## src/rtl/lcd_pkg.sv

```systemverilog
// rtl/lcd_pkg.sv - shared types and constants for the HD44780 LCD sequencer
// Purpose : FSM state encoding, power-up init command ROM, packed o_io_lcd bit positions,
//           long-execution (clear/home) command codes and small helper functions.
// Ports   : none (package)
package lcd_pkg;

   typedef enum logic [2:0] {
      ST_PWRUP,
      ST_SETUP,
      ST_EN,
      ST_HOLD,
      ST_WAIT,
      ST_IDLE
   } lcd_state_t;

   // Init ROM, index 0 is sent first: 8-bit/2-line, display on, clear, entry increment.
   localparam int INIT_LEN = 4;
   localparam logic [INIT_LEN-1:0][7:0] INIT_CMD = {8'h06, 8'h01, 8'h0C, 8'h38};

   // Bit positions inside the packed o_io_lcd word.
   localparam int BIT_ON   = 31;
   localparam int BIT_BLON = 30;
   localparam int BIT_EN   = 10;
   localparam int BIT_RS   = 9;
   localparam int BIT_RW   = 8;

   // Instructions that need the long (1.64 ms) execution wait.
   localparam logic [7:0] CMD_CLEAR    = 8'h01;
   localparam logic [7:0] CMD_HOME     = 8'h02;
   localparam logic [7:0] CMD_HOME_ALT = 8'h03;

   function automatic logic is_long_cmd(input logic rs, input logic [7:0] data);
      return !rs && (data == CMD_CLEAR || data == CMD_HOME || data == CMD_HOME_ALT);
   endfunction

   function automatic int max_int(input int a, input int b);
      return (a > b) ? a : b;
   endfunction

endpackage

```

## src/rtl/lcd_delay_cnt.sv

```systemverilog
// rtl/lcd_delay_cnt.sv - loadable down-counter with zero flag for LCD timing
// Purpose : holds the remaining cycles of the current sequencer phase; saturates at zero.
// Ports   : i_clk      clock
//           i_reset    synchronous active-high reset, loads RST_VAL
//           i_load     load i_load_val this edge (has priority over decrement)
//           i_load_val value to load (phase length - 1)
//           o_zero     counter has reached zero
module lcd_delay_cnt #(
   parameter int           W       = 8,
   parameter logic [W-1:0] RST_VAL = '0
) (
   input  logic         i_clk,
   input  logic         i_reset,
   input  logic         i_load,
   input  logic [W-1:0] i_load_val,
   output logic         o_zero
);

   logic [W-1:0] cnt;

   always_ff @(posedge i_clk) begin
      if (i_reset) begin
         cnt <= RST_VAL;
      end else if (i_load) begin
         cnt <= i_load_val;
      end else if (cnt != '0) begin
         cnt <= cnt - W'(1);
      end
   end

   assign o_zero = (cnt == '0);

endmodule

```

## src/rtl/lcd_seq_ctrl.sv

```systemverilog
// rtl/lcd_seq_ctrl.sv - HD44780 character LCD init and write sequencer
// Purpose : runs the power-up init sequence, then writes one byte per valid/ready handshake,
//           generating RS/RW/EN/DATA with setup, pulse, hold and execution timing.
// Ports   : i_clk, i_reset            clock, synchronous active-high reset
//           i_req_valid/o_req_ready   byte request handshake
//           i_req_rs, i_req_data      register select and byte for the request
//           o_busy, o_init_done       status (busy = !ready; init_done sticky until reset)
//           o_lcd_on/blon/rw/rs/en    LCD pins, o_lcd_data 8-bit bus
//           o_io_lcd                  packed pin word {ON,BLON,19'b0,EN,RS,RW,DATA}
module lcd_seq_ctrl
   import lcd_pkg::*;
#(
   parameter int T_PWRUP_CYC = 750000,
   parameter int T_SETUP_CYC = 2,
   parameter int T_EN_CYC    = 25,
   parameter int T_HOLD_CYC  = 2,
   parameter int T_CMD_CYC   = 2000,
   parameter int T_CLR_CYC   = 82000
) (
   input  logic        i_clk,
   input  logic        i_reset,
   input  logic        i_req_valid,
   output logic        o_req_ready,
   input  logic        i_req_rs,
   input  logic [7:0]  i_req_data,
   output logic        o_busy,
   output logic        o_init_done,
   output logic        o_lcd_on,
   output logic        o_lcd_blon,
   output logic        o_lcd_rw,
   output logic        o_lcd_rs,
   output logic        o_lcd_en,
   output logic [7:0]  o_lcd_data,
   output logic [31:0] o_io_lcd
);

   localparam int T_MAX = max_int(max_int(max_int(T_PWRUP_CYC, T_SETUP_CYC),
                                          max_int(T_EN_CYC, T_HOLD_CYC)),
                                  max_int(T_CMD_CYC, T_CLR_CYC));
   localparam int CNT_W = $clog2(T_MAX) + 1;

   lcd_state_t state, state_n;
   logic       en_q, en_n;
   logic       rs_q, rs_n;
   logic [7:0] data_q, data_n;
   logic       ready_q, ready_n;
   logic       done_q, done_n;
   logic [1:0] idx_q, idx_n;
   logic [1:0] idx_inc;

   logic             cnt_load;
   logic [CNT_W-1:0] cnt_val;
   logic             cnt_zero;

   lcd_delay_cnt #(
      .W       (CNT_W),
      .RST_VAL (CNT_W'(T_PWRUP_CYC - 1))
   ) u_delay (
      .i_clk      (i_clk),
      .i_reset    (i_reset),
      .i_load     (cnt_load),
      .i_load_val (cnt_val),
      .o_zero     (cnt_zero)
   );

   assign idx_inc = idx_q + 2'd1;

   always_ff @(posedge i_clk) begin
      if (i_reset) begin
         state   <= ST_PWRUP;
         en_q    <= 1'b0;
         rs_q    <= 1'b0;
         data_q  <= 8'h00;
         ready_q <= 1'b0;
         done_q  <= 1'b0;
         idx_q   <= 2'd0;
      end else begin
         state   <= state_n;
         en_q    <= en_n;
         rs_q    <= rs_n;
         data_q  <= data_n;
         ready_q <= ready_n;
         done_q  <= done_n;
         idx_q   <= idx_n;
      end
   end

   // Every phase change reloads the shared counter with the next phase length - 1,
   // so a phase of T cycles ends on the T-th edge after entry.
   always_comb begin
      state_n  = state;
      en_n     = en_q;
      rs_n     = rs_q;
      data_n   = data_q;
      ready_n  = ready_q;
      done_n   = done_q;
      idx_n    = idx_q;
      cnt_load = 1'b0;
      cnt_val  = '0;

      case (state)
         ST_PWRUP: begin
            if (cnt_zero) begin
               state_n  = ST_SETUP;
               rs_n     = 1'b0;
               data_n   = INIT_CMD[0];
               idx_n    = 2'd0;
               cnt_load = 1'b1;
               cnt_val  = CNT_W'(T_SETUP_CYC - 1);
            end
         end
         ST_IDLE: begin
            if (i_req_valid && ready_q) begin
               state_n  = ST_SETUP;
               rs_n     = i_req_rs;
               data_n   = i_req_data;
               ready_n  = 1'b0;
               cnt_load = 1'b1;
               cnt_val  = CNT_W'(T_SETUP_CYC - 1);
            end
         end
         ST_SETUP: begin
            if (cnt_zero) begin
               state_n  = ST_EN;
               en_n     = 1'b1;
               cnt_load = 1'b1;
               cnt_val  = CNT_W'(T_EN_CYC - 1);
            end
         end
         ST_EN: begin
            if (cnt_zero) begin
               state_n  = ST_HOLD;
               en_n     = 1'b0;
               cnt_load = 1'b1;
               cnt_val  = CNT_W'(T_HOLD_CYC - 1);
            end
         end
         ST_HOLD: begin
            if (cnt_zero) begin
               state_n  = ST_WAIT;
               cnt_load = 1'b1;
               cnt_val  = is_long_cmd(rs_q, data_q) ? CNT_W'(T_CLR_CYC - 1)
                                                    : CNT_W'(T_CMD_CYC - 1);
            end
         end
         ST_WAIT: begin
            if (cnt_zero) begin
               // Before init completes, WAIT either chains the next ROM byte or finishes init.
               if (!done_q && idx_q != 2'(INIT_LEN - 1)) begin
                  state_n  = ST_SETUP;
                  idx_n    = idx_inc;
                  rs_n     = 1'b0;
                  data_n   = INIT_CMD[idx_inc];
                  cnt_load = 1'b1;
                  cnt_val  = CNT_W'(T_SETUP_CYC - 1);
               end else begin
                  state_n = ST_IDLE;
                  done_n  = 1'b1;
                  ready_n = 1'b1;
               end
            end
         end
         default: begin
            state_n = ST_PWRUP;
            en_n    = 1'b0;
            ready_n = 1'b0;
         end
      endcase
   end

   assign o_req_ready = ready_q;
   assign o_busy      = ~ready_q;
   assign o_init_done = done_q;
   assign o_lcd_on    = 1'b1;
   assign o_lcd_blon  = 1'b1;
   assign o_lcd_rw    = 1'b0;
   assign o_lcd_rs    = rs_q;
   assign o_lcd_en    = en_q;
   assign o_lcd_data  = data_q;

   always_comb begin
      o_io_lcd           = '0;
      o_io_lcd[BIT_ON]   = 1'b1;
      o_io_lcd[BIT_BLON] = 1'b1;
      o_io_lcd[BIT_EN]   = en_q;
      o_io_lcd[BIT_RS]   = rs_q;
      o_io_lcd[BIT_RW]   = 1'b0;
      o_io_lcd[7:0]      = data_q;
   end

endmodule
```

## config.mk

```make
export PLATFORM = asap7
export DESIGN_NAME = lcd_seq_ctrl
export DESIGN_NICKNAME = d
export VERILOG_FILES = /design/src/rtl/lcd_pkg.sv /design/src/rtl/lcd_delay_cnt.sv /design/src/rtl/lcd_seq_ctrl.sv
export SDC_FILE = /design/constraint.sdc
export NUM_CORES = 1
export LEC_CHECK = 0
export BUFFER_PORTS_ARGS = -buffer_cell BUFx2_ASAP7_75t_R
export CAP_MARGIN = 20
export CORE_MARGIN = 1
export CORE_UTILIZATION = 45
export CORNER = TC
export CTS_BUF_LIST = BUFx8_ASAP7_75t_R
export DETAILED_ROUTE_END_ITERATION = 10
export GPL_TIMING_DRIVEN = 0
export PLACE_DENSITY = 0.69
export SYNTH_ARGS = -nofsm -noshare
export SYNTH_HDL_FRONTEND = slang
export SYNTH_SLANG_ARGS = --single-unit
```

## constraint.sdc

```tcl
# times in ps, capacitances in fF
create_clock -name i_clk -period 385 [get_ports i_clk]
set_input_delay 38.5 -clock i_clk [delete_from_list [all_inputs] [get_ports i_clk]]
set_output_delay 38.5 -clock i_clk [all_outputs]
set_load 5 [all_outputs]
```

==> results of run 1 <==
[sequential cells by signal, indices dropped and copies added, names as in the netlist]
signal and cells:
o_lcd_data 8, state 3, o_init_done 1, o_lcd_en 1, o_req_ready 1, o_lcd_rs 1
idx_q 2, u_delay.cnt 21
[layout make-up]
| type | instances | area, um2 | share of cell area [%] |
|---|---|---|---|
| multi-input cells | 180 | 19.48 | 46.65 |
| flip-flops and latches | 38 | 11.08 | 26.54 |
| plain buffers | 45 | 3.616 | 8.659 |
| repair buffers | 33 | 2.406 | 5.761 |
| well taps | 64 | 1.866 | 4.469 |
| tie cells | 25 | 1.094 | 2.619 |
| inverters | 24 | 1.064 | 2.549 |
| clock buffers | 6 | 1.050 | 2.514 |
| clock inverters | 2 | 0.1021 | 0.2444 |
[where the power goes]
group          internal [mW]  switching (mW)  leakage (nW)
combinational         0.0112          0.0178          33.5
sequential             0.119         0.00136          8.25
clock                 0.0540          0.0406          1.51
total                  0.184          0.0597          43.2
[routing by layer]
| metal | GRT usage, % | part of all wire, % | vias up |
|---|---|---|---|
| M3 | 14.20 | 47 | 160 |
| M2 | 16.84 | 41 | 1401 |
| M6 | 0 | 0 | 0 |
| M5 | 2.292 | 3.7 | 0 |
| M1 | - | - | 1080 |
| M4 | 1.939 | 8.7 | 32 |
| M7 | 0 | 0 | - |
[cell usage in the layout, fill, tap and decap left out, types with 5 or more instances in the layout]
master | netlist | final
AND2x2 | 14 | 14
AND3x1 | 20 | 20
AND4x1 | 11 | 11
AND4x2 | 8 | 8
AND5x1 | 8 | 8
AO21x1 | 24 | 24
AOI211x1 | 7 | 7
AOI21x1 | 5 | 5
BUFx2 | 38 | 71
BUFx8 | 0 | 6
DFFHQNx1 | 38 | 38
INVx1 | 23 | 24
NAND2x1 | 11 | 11
NOR2x1 | 12 | 12
OA211x2 | 5 | 5
OA21x2 | 11 | 11
OR3x1 | 8 | 8
TIELOx1 | 1 | 21
XNOR2x2 | 11 | 11
[kinds of logic after synthesis]
logic type	after synthesis	share of synthesized area (%)
compound gates	60	19.44
flops	38	31.37
xor+xnor	13	5.902
other cells	2	0.2476
buf+inv	69	13.25
simple gates	107	29.80
[path summary, 6_finish.rpt]
kind | end | slack, ps | cells after the start
hold reg to reg | o_lcd_data[1] | 63 | 1
setup / recovery | o_lcd_data[7] | 91 | 5
setup reg to reg | o_lcd_data[7] | 91 | 5
hold / removal | o_lcd_data[5] | 24 | 3
[worst max-delay path, stage by stage (launching register included)]
cell and delay (ps):
DFFHQNx1 71, AND4x2 54, AND5x1 52, AO31x2 40, AND5x1 46, AO21x2 18
[stage by stage]
stage	cells	cell area, um2	util [%]	total power [mW]
CTS	417	41.76	54.91	0.2445
global placement	409	40.61	53.39	0.1526
detailed placement	409	40.61	53.39	0.1528
finish	417	41.76	54.91	0.2439
global route	417	41.76	54.91	0.2491
floorplan	312	36.33	-	0.1488
==> results.md, run 1 <==
- MaxCap Viol Count: 0
- Part of the cycle the worst path needs: 76.26%
- Clk Latency, worst-skew pair: 48 ps
- Outcome: finished clean
- Vias per std cell: 6.410
- Routed M2 length: 288 um
- Core area: 76.05 um2
- WL per Instance: 1.700 um
- Nets: 364
- DR iter-0 viols: 71
- Distinct cells, synth: 36
- Die X: 10.86 um
- Post-Route Skew: 2.812 ps
- Yosys warning count: 1
- Relative slew slack: 81.54%
- CTS Root Cell: BUFx8
- Min-delay src: i_reset
- H-Tree Depth: 2
- Total setup buffers inserted after CTS: 0
- Leading area contributor after synthesis: DFFHQNx1
- Fin. max-slew vios: 0
- #FFs+latches synth: 38
- Syn-to-layout area delta: 18.20%
- Cts bufs inserted: 5
- RSZ-0062 raised after global routing: false
- DRC: 0
- Port Buf Inserts: 33
- Antenna-violating nets left: 0
- Power per cell area: 5841 nW/um2
- Layout cell share with drive strength beyond 1: 42.78%
- Detailed-route wire length: 709 um
- Post-DP HPWL: 545.4 um
- Overall Global Routing Usage: 7.256%
- Worst Tran Pin Value: 59.06 ps
- Worst IR Drop VDD: 2.374 mV
- Final-report hold violation count: 0
- Min Hold Slack: 24.01 ps
- Yosys top cell area share: 31.37%
- Die Y: 10.86 um
- Static Leakage: 43.22 nW
- M3 wire length: 332 um
- Router iterations before antenna repair: 4
- WP data required: 421 ps
- Clk sinks: 38
- Initial Util: 46.45%
- PostCTS Resize Cnt: 0
- Min cycle time layout: 293.6 ps
- Clk buf depth: 2
- Asr flop ratio synth: 0%
- Ys flop type: DFFHQNx1
- Top cells by area, synth: DFFHQNx1 (31%), BUFx2 (7.8%), AO21x1 (5.9%), XNOR2x2 (5.0%), AND3x1 (5.0%)
- Post-CTS Hold Fix Bufs: 0
- Total negative slack: 0 ps
- CP max FO: 10
- Synth top cells by count: BUFx2 (38), DFFHQNx1 (38), AO21x1 (24)
- Startpoint Class: flop
- Pre-CTS WS: 91.04 ps
- Worst setup path startpoint: u_delay.cnt[0]
- PnR worst setup slack: 91.39 ps
- Row count: 32
- Post-synthesis cell area: 35.33 um2
- Cell count after synthesis: 289
- Largest net degree at the start of global routing: 12
- Crit path DAT: 330 ps
- # IOs: 60
- CTS tree: built
- Achievable Freq: 3406 MHz
- Vias in the first global route: 2526
- Ant. Diodes: 0
- Gpl congestion: 0.5274
- First-pass GRT wire length: 1144 um
- Worst-path clk slew: 16 ps
- Final setup vio count: 0
- R2R Path Start: u_delay.cnt[0]
- Die area: 117.9 um2
- Fillers: 439
- Detail Route M4 WL: 62 um
- GR Overflow Total: 0
- CP Capture Type: flop
- Synth Area per Inst: 0.1222 um2
- Seq/Total Area, Yosys: 31.37%
- Via count: 2673
- Critical path class: flop to flop
- Hold Crit Class: primary input to flop
Note: power is estimated with default switching activity, not from simulation.
==> run 2: changes to the inputs <==
==> constraint.sdc (replaced) <==
# times in ps, capacitances in fF
create_clock -name i_clk -period 290 [get_ports i_clk]
set_input_delay 29 -clock i_clk [delete_from_list [all_inputs] [get_ports i_clk]]
set_output_delay 29 -clock i_clk [all_outputs]
set_load 5 [all_outputs]
==> run 2 against run 1 <==
  * Worst setup slack worse by 81 ps
  * Die area stayed put
  * Sequential share of layout area down 0.40 points
  * Count of clock-buffer cells in the layout unchanged
==> results.md, run 2 (synthesized netlist as in run 1, its figures left out) <==
- Largest reg by FF count: u_delay.cnt
- Clk Latency, worst-skew pair: 48 ps (about the same)
- Clk buf depth: 2 (unchanged)
- Detailed-route wire length: 699 um (-1.4%)
- CP max FO: 10 (unchanged)
- Fin. max-slew vios: 0 (unchanged)
- Die area: 117.9 um2 (unchanged)
- Reg area: 11.08 um2 (unchanged)
- Post-DP HPWL: 535.1 um (-1.9%)
- Min cycle time layout: 279.7 ps (-13.88 ps)
- Post-Route Skew: 2.667 ps (-0.1450 ps)
- Worst path depth: 6 (+1)
- Detail Route M4 WL: 72 um (+16%)
- DR iter-0 viols: 84 (+18%)
- Reg-to-reg endpoint: o_lcd_data[6]
- Final setup vio count: 0 (unchanged)
- Layout cell share with drive strength beyond 1: 44.44% (+1.7 points)
- CTS Root Cell: BUFx8
- RSZ-0062 raised after global routing: false
- # IOs: 60 (unchanged)
- GR Overflow Total: 0 (unchanged)
- Cell type of the slowest stage on the worst timing path: DFFHQNx1
- Max reg flops: 21 (unchanged)
- Multi-input gate area: 19.48 um2 (unchanged)
- Commonest non-fill, non-tap cells in the layout: BUFx2 (71), DFFHQNx1 (38), AO21x1 (24), INVx1 (22), TIELOx1 (21)
- First-pass GRT wire length: 1107 um (-3.2%)
- Die Y: 10.86 um (unchanged)
- Delay-heaviest family, CP: simple AND/OR/NAND/NOR gates
- Port Buf Inserts: 33 (unchanged)
- Part of the cycle the worst path needs: 96.46% (+20 points)
- Gpl congestion: 0.5395 (+2.3%)
- Overall Global Routing Usage: 7.046% (-0.21 points)
- M3 wire length: 316 um (-4.8%)
- Vias per std cell: 6.344 (-1.0%)
- Final-report hold violation count: 0 (unchanged)
- Achievable Freq: 3575 MHz (+5.0%)
- Register-to-Register Path Depth: 6 (+1)
- CP Capture Type: flop
- Critical path cell sequence: AND4x2 -> AND3x1 -> BUFx6f -> AO31x2 -> AND5x1 -> AO21x2
- Finished Layout Cells: 424 (+1.7%)
- Commonest non-fill, non-tap cell in the layout: BUFx2
- CP Buf/Inv Count: 1 (+1)
- Syn-to-layout area delta: 20.02%
- Static Leakage: 44.53 nW (+3.0%)
- Clk sinks: 38 (unchanged)
- Ant. Diodes: 0 (unchanged)
- Routed M2 length: 284 um (-1.4%)
- Worst setup path startpoint: u_delay.cnt[11]
- CP max stage delay: 64 ps (-7 ps)
- Worst IR Drop VDD: 2.381 mV (+0.30%)
- Critical path class: flop to flop
- H-Tree Depth: 2 (unchanged)
- Core area: 76.05 um2 (unchanged)
- WP data required: 326 ps (-95 ps)
- Uppermost layer routed: M5
- PnR worst setup slack: 10.27 ps (-81.12 ps)
- Fillers: 421 (-4.1%)
- Total power: 0.3254 mW (+33%)
- R2R Path Start: u_delay.cnt[11]
- Power per cell area: 7675 nW/um2 (+31%)
- Post-CTS Hold Fix Bufs: 0 (unchanged)
- R2r setup slk: 10 ps (-81 ps)
- Initial Util: 46.45% (unchanged)
- Via count: 2690 (+0.64%)
- Critical Path End: o_lcd_data[6]
- Worst-path clk slew: 15 ps (about the same)
- Cts bufs inserted: 5 (unchanged)
- Nets: 371 (+1.9%)
- Worst Tran Pin Value: 62.58 ps (+3.521 ps)
- DP Cell Count: 409 (unchanged)
- CTS tree: built
- Pre-CTS WS: -3.057 ps (-94.10 ps)
- Router iterations before antenna repair: 3 (-1)
- MaxCap Viol Count: 0 (unchanged)
- Crit path DAT: 316 ps (-14 ps)
- Largest net degree at the start of global routing: 12 (unchanged)
- Hold Crit Class: primary input to flop
- Row count: 32 (unchanged)
- Antenna-violating nets left: 0 (unchanged)
- Vias in the first global route: 2414 (-4.4%)
- Relative slew slack: 80.44% (-1.1 points)
- Outcome: finished clean
- WL per Instance: 1.649 um (-3.0%)
- DRC: 0 (unchanged)
- Die X: 10.86 um (unchanged)
- Startpoint Class: flop
## run 2: how the worst min path moves through the flow
stage / start / to / slack [ps] / cells past startpoint
2_1_floorplan: i_req_data[6] / o_lcd_data[6] / 55 / 2
3_3_place_gp: o_lcd_data[1] / o_lcd_data[1] / 63 / 1
3_5_place_dp: o_lcd_data[1] / o_lcd_data[1] / 63 / 1
4_1_cts: i_reset / o_lcd_data[4] / 14 / 3
5_1_grt: i_reset / o_lcd_data[4] / 14 / 3
6_report: i_reset / o_lcd_data[4] / 14 / 3
## run 2: what timing repair did
action | CTS | global route
endpoints found under the setup margin | 2 | 5
resized for setup | 0 | 1
setup buffers | 1 | 6
pin swaps | 0 | 1
## run 2: per-layer routing
metal / track usage, % / up-vias
M2: 16.93 / 1384
M1: - / 1094
M5: 2.465 / 0
M3: 12.94 / 177
M4: 2.106 / 35
M7: 0 / -
M6: 0 / 0
## run 2: power by group
group	internal (mW)	switching, mW	leakage [nW]
sequential	0.158	0.00127	8.25
clock	0.0717	0.0538	1.51
combinational	0.0162	0.0245	34.8
total	0.246	0.0795	44.5
## run 2: final cells by class
type	instances	area share, %
Multi-Input combinational cell	180	45.94
Sequential cell	38	26.13
Buffer	45	8.528
Timing Repair Buffer	40	7.118
Tap cell	64	4.402
Inverter	24	2.579
Tie cell	25	2.579
Clock buffer	6	2.476
Clock inverter	2	0.2407
## run 2: worst reg2reg max path, stage delays in order (launching register included)
cell      delay, ps
DFFHQNx1         64
AND4x2           49
AND3x1           31
BUFx6f           23
AO31x2           39
AND5x1           46
AO21x2           18
## run 2: through the flow
stage,area [um2],util (%),hold WS (ps),TNS (ps)
floorplan,36.35,-,54.62,0
global placement,40.62,53.41,63.35,-1.327
detailed placement,40.62,53.41,63.50,-7.223
CTS,41.86,55.04,13.75,0
global route,42.40,55.75,13.96,0
finish,42.40,55.75,14.07,0
==> run 3: changes to the inputs <==
--- a/config.mk
+++ b/config.mk
@@ -13,6 +13,7 @@
 export CTS_BUF_LIST = BUFx8_ASAP7_75t_R
 export DETAILED_ROUTE_END_ITERATION = 10
 export GPL_TIMING_DRIVEN = 0
+export MAX_ROUTING_LAYER = M5
 export PLACE_DENSITY = 0.69
 export SYNTH_ARGS = -nofsm -noshare
 export SYNTH_HDL_FRONTEND = slang
==> run 3 against run 2 <==
  * Wire length grew 0.57%
  * Flip-flop and latch count unchanged
  * Worst setup slack got worse by 0.29 ps
  * Clock skew decreased by 0.21 ps
  * Combinational power hardly changed
  * Total power grew 0.17%
  * Final area stayed put
==> results.md, run 3 (synthesized netlist as in run 1, its figures left out) <==
- Outcome: finished clean
- Pre-CTS WS: -3.095 ps (-0.03835 ps)
- Vias per std cell: 6.335 (-0.15%)
- Overall Global Routing Usage: 9.149% (+2.1 points)
- MaxCap Viol Count: 0 (unchanged)
- Die area: 117.9 um2 (unchanged)
- Cts bufs inserted: 5 (unchanged)
- Post-route cell area: 42.40 um2 (unchanged)
- First-pass GRT wire length: 1107 um (unchanged)
- Post-Route Skew: 2.461 ps (-0.2060 ps)
- Core area: 76.05 um2 (unchanged)
- GR Overflow Total: 0 (unchanged)
- WP data required: 326 ps (about the same)
- Post-DP HPWL: 535.1 um (unchanged)
- Worst-path clk slew: 15 ps (about the same)
- Fillers: 421 (unchanged)
- Crit path DAT: 316 ps (about the same)
- Delay-heaviest family, CP: simple AND/OR/NAND/NOR gates
- Min cycle time layout: 280.0 ps (+0.2905 ps)
- Final-report hold violation count: 0 (unchanged)
- # IOs: 60 (unchanged)
- Critical path class: flop to flop
- Achievable Freq: 3571 MHz (-0.10%)
- DR iter-0 viols: 60 (-29%)
- Post-CTS Hold Fix Bufs: 0 (unchanged)
- Clk sinks: 38 (unchanged)
- Total negative slack: 0 ps (unchanged)
- CTS Root Cell: BUFx8
- Largest reg by FF count: u_delay.cnt
- Via count: 2686 (-0.15%)
- Vias in the first global route: 2422 (+0.33%)
- Instance area at placement: 40.62 um2 (unchanged)
- Relative slew slack: 80.47% (about the same)
- Static Leakage: 44.53 nW (unchanged)
- Fin. max-slew vios: 0 (unchanged)
- Port Buf Inserts: 33 (unchanged)
- Clk buf depth: 2 (unchanged)
- M3 wire length: 313 um (-0.95%)
- Antenna-violating nets left: 0 (unchanged)
- Die Y: 10.86 um (unchanged)
- Initial Util: 46.45% (unchanged)
- Worst Tran Pin Value: 62.50 ps (-0.08005 ps)
- CP Capture Type: flop
- Clk Latency, worst-skew pair: 48 ps (about the same)
- H-Tree Depth: 2 (unchanged)
- Power per cell area: 7688 nW/um2 (+0.17%)
- Critical path cell sequence: AND4x2 -> AND3x1 -> BUFx6f -> AO31x2 -> AND5x1 -> AO21x2
- Hold Crit Class: primary input to flop
- Cell type of the slowest stage on the worst timing path: DFFHQNx1
- WL per Instance: 1.658 um (+0.57%)
- Nets: 371 (unchanged)
- CP max stage delay: 64 ps (about the same)
- Worst IR Drop VDD: 2.402 mV (+0.87%)
- CTS tree: built
- Detail Route M4 WL: 61 um (-15%)
- PnR worst setup slack: 9.977 ps (-0.2905 ps)
- CP max FO: 10 (unchanged)
- RSZ-0062 raised after global routing: false
- Row count: 32 (unchanged)
- Commonest non-fill, non-tap cell in the layout: BUFx2
- Ant. Diodes: 0 (unchanged)
- Part of the cycle the worst path needs: 96.56% (+0.10 points)
- Gpl congestion: 0.5730 (+6.2%)
- DRC: 0 (unchanged)
- Syn-to-layout area delta: 20.02% (unchanged)
- Commonest non-fill, non-tap cells in the layout: BUFx2 (71), DFFHQNx1 (38), AO21x1 (24), INVx1 (22), TIELOx1 (21)
- Max reg flops: 21 (unchanged)
- Startpoint Class: flop
- Die X: 10.86 um (unchanged)
- Router iterations before antenna repair: 3 (unchanged)
- CP Buf/Inv Count: 1 (unchanged)
- Final setup vio count: 0 (unchanged)
- Largest net degree at the start of global routing: 12 (unchanged)
- Routed M2 length: 295 um (+3.9%)
- Detailed-route wire length: 703 um (+0.57%)
- Layout cell share with drive strength beyond 1: 44.44% (unchanged)
run 3: layout make-up:
| type | instances | area (um2) | area share (%) |
|---|---|---|---|
| Sequential cell | 38 | 11.08 | 26.13 |
| Timing Repair Buffer | 40 | 3.018 | 7.118 |
| Tap cell | 64 | 1.866 | 4.402 |
| Multi-Input combinational cell | 180 | 19.48 | 45.94 |
| Buffer | 45 | 3.616 | 8.528 |
| Clock inverter | 2 | 0.1021 | 0.2407 |
| Inverter | 24 | 1.094 | 2.579 |
| Clock buffer | 6 | 1.050 | 2.476 |
| Tie cell | 25 | 1.094 | 2.579 |
run 3: layer usage:
metal	vias up	part of all wire, %	GRT usage [%]
M6	0	0	-
M2	1399	42	16.93
M4	38	8.7	2.039
M3	155	45	12.63
M5	0	4.7	2.917
M7	-	0	-
M1	1094	-	-
run 3: repair_timing:
item	in CTS	in global routing
endpoints found under the setup margin	2	5
setup buffers	1	6
hold endpoints to repair	0	0
pin swaps	0	1
gates resized for setup	0	1
gates cloned	0	0
run 3: path summary, 6_finish.rpt:
kind	start	to	slack, ps	depth (start not counted)
setup / recovery	u_delay.cnt[11]	o_lcd_data[6]	10	6
setup reg to reg	u_delay.cnt[11]	o_lcd_data[6]	10	6
hold reg to reg	o_lcd_data[1]	o_lcd_data[1]	64	1
hold / removal	i_reset	o_lcd_data[4]	14	3
run 3: power breakdown:
group	internal (mW)	switching (mW)	total (mW)
registers	0.158	0.00127	0.159
clock network	0.0717	0.0543	0.126
logic	0.0162	0.0245	0.0408
total	0.246	0.0801	0.326
run 3: stage by stage:
| stage | std cells | power, mW | utilization, % | hold slack [ps] |
|---|---|---|---|---|
| after floorplan | 312 | 0.1976 | - | 54.62 |
| after global placement | 409 | 0.2026 | 53.41 | 63.35 |
| after detailed placement | 409 | 0.2027 | 53.41 | 63.51 |
| after CTS | 418 | 0.3257 | 55.04 | 13.73 |
| after global routing | 424 | 0.3331 | 55.75 | 14.00 |
| final | 424 | 0.3259 | 55.75 | 13.90 |
run 3: tightest hold or removal path: stages:
cell    delay, ps
BUFx4f         17
NOR2x1          9
AO21x1         19
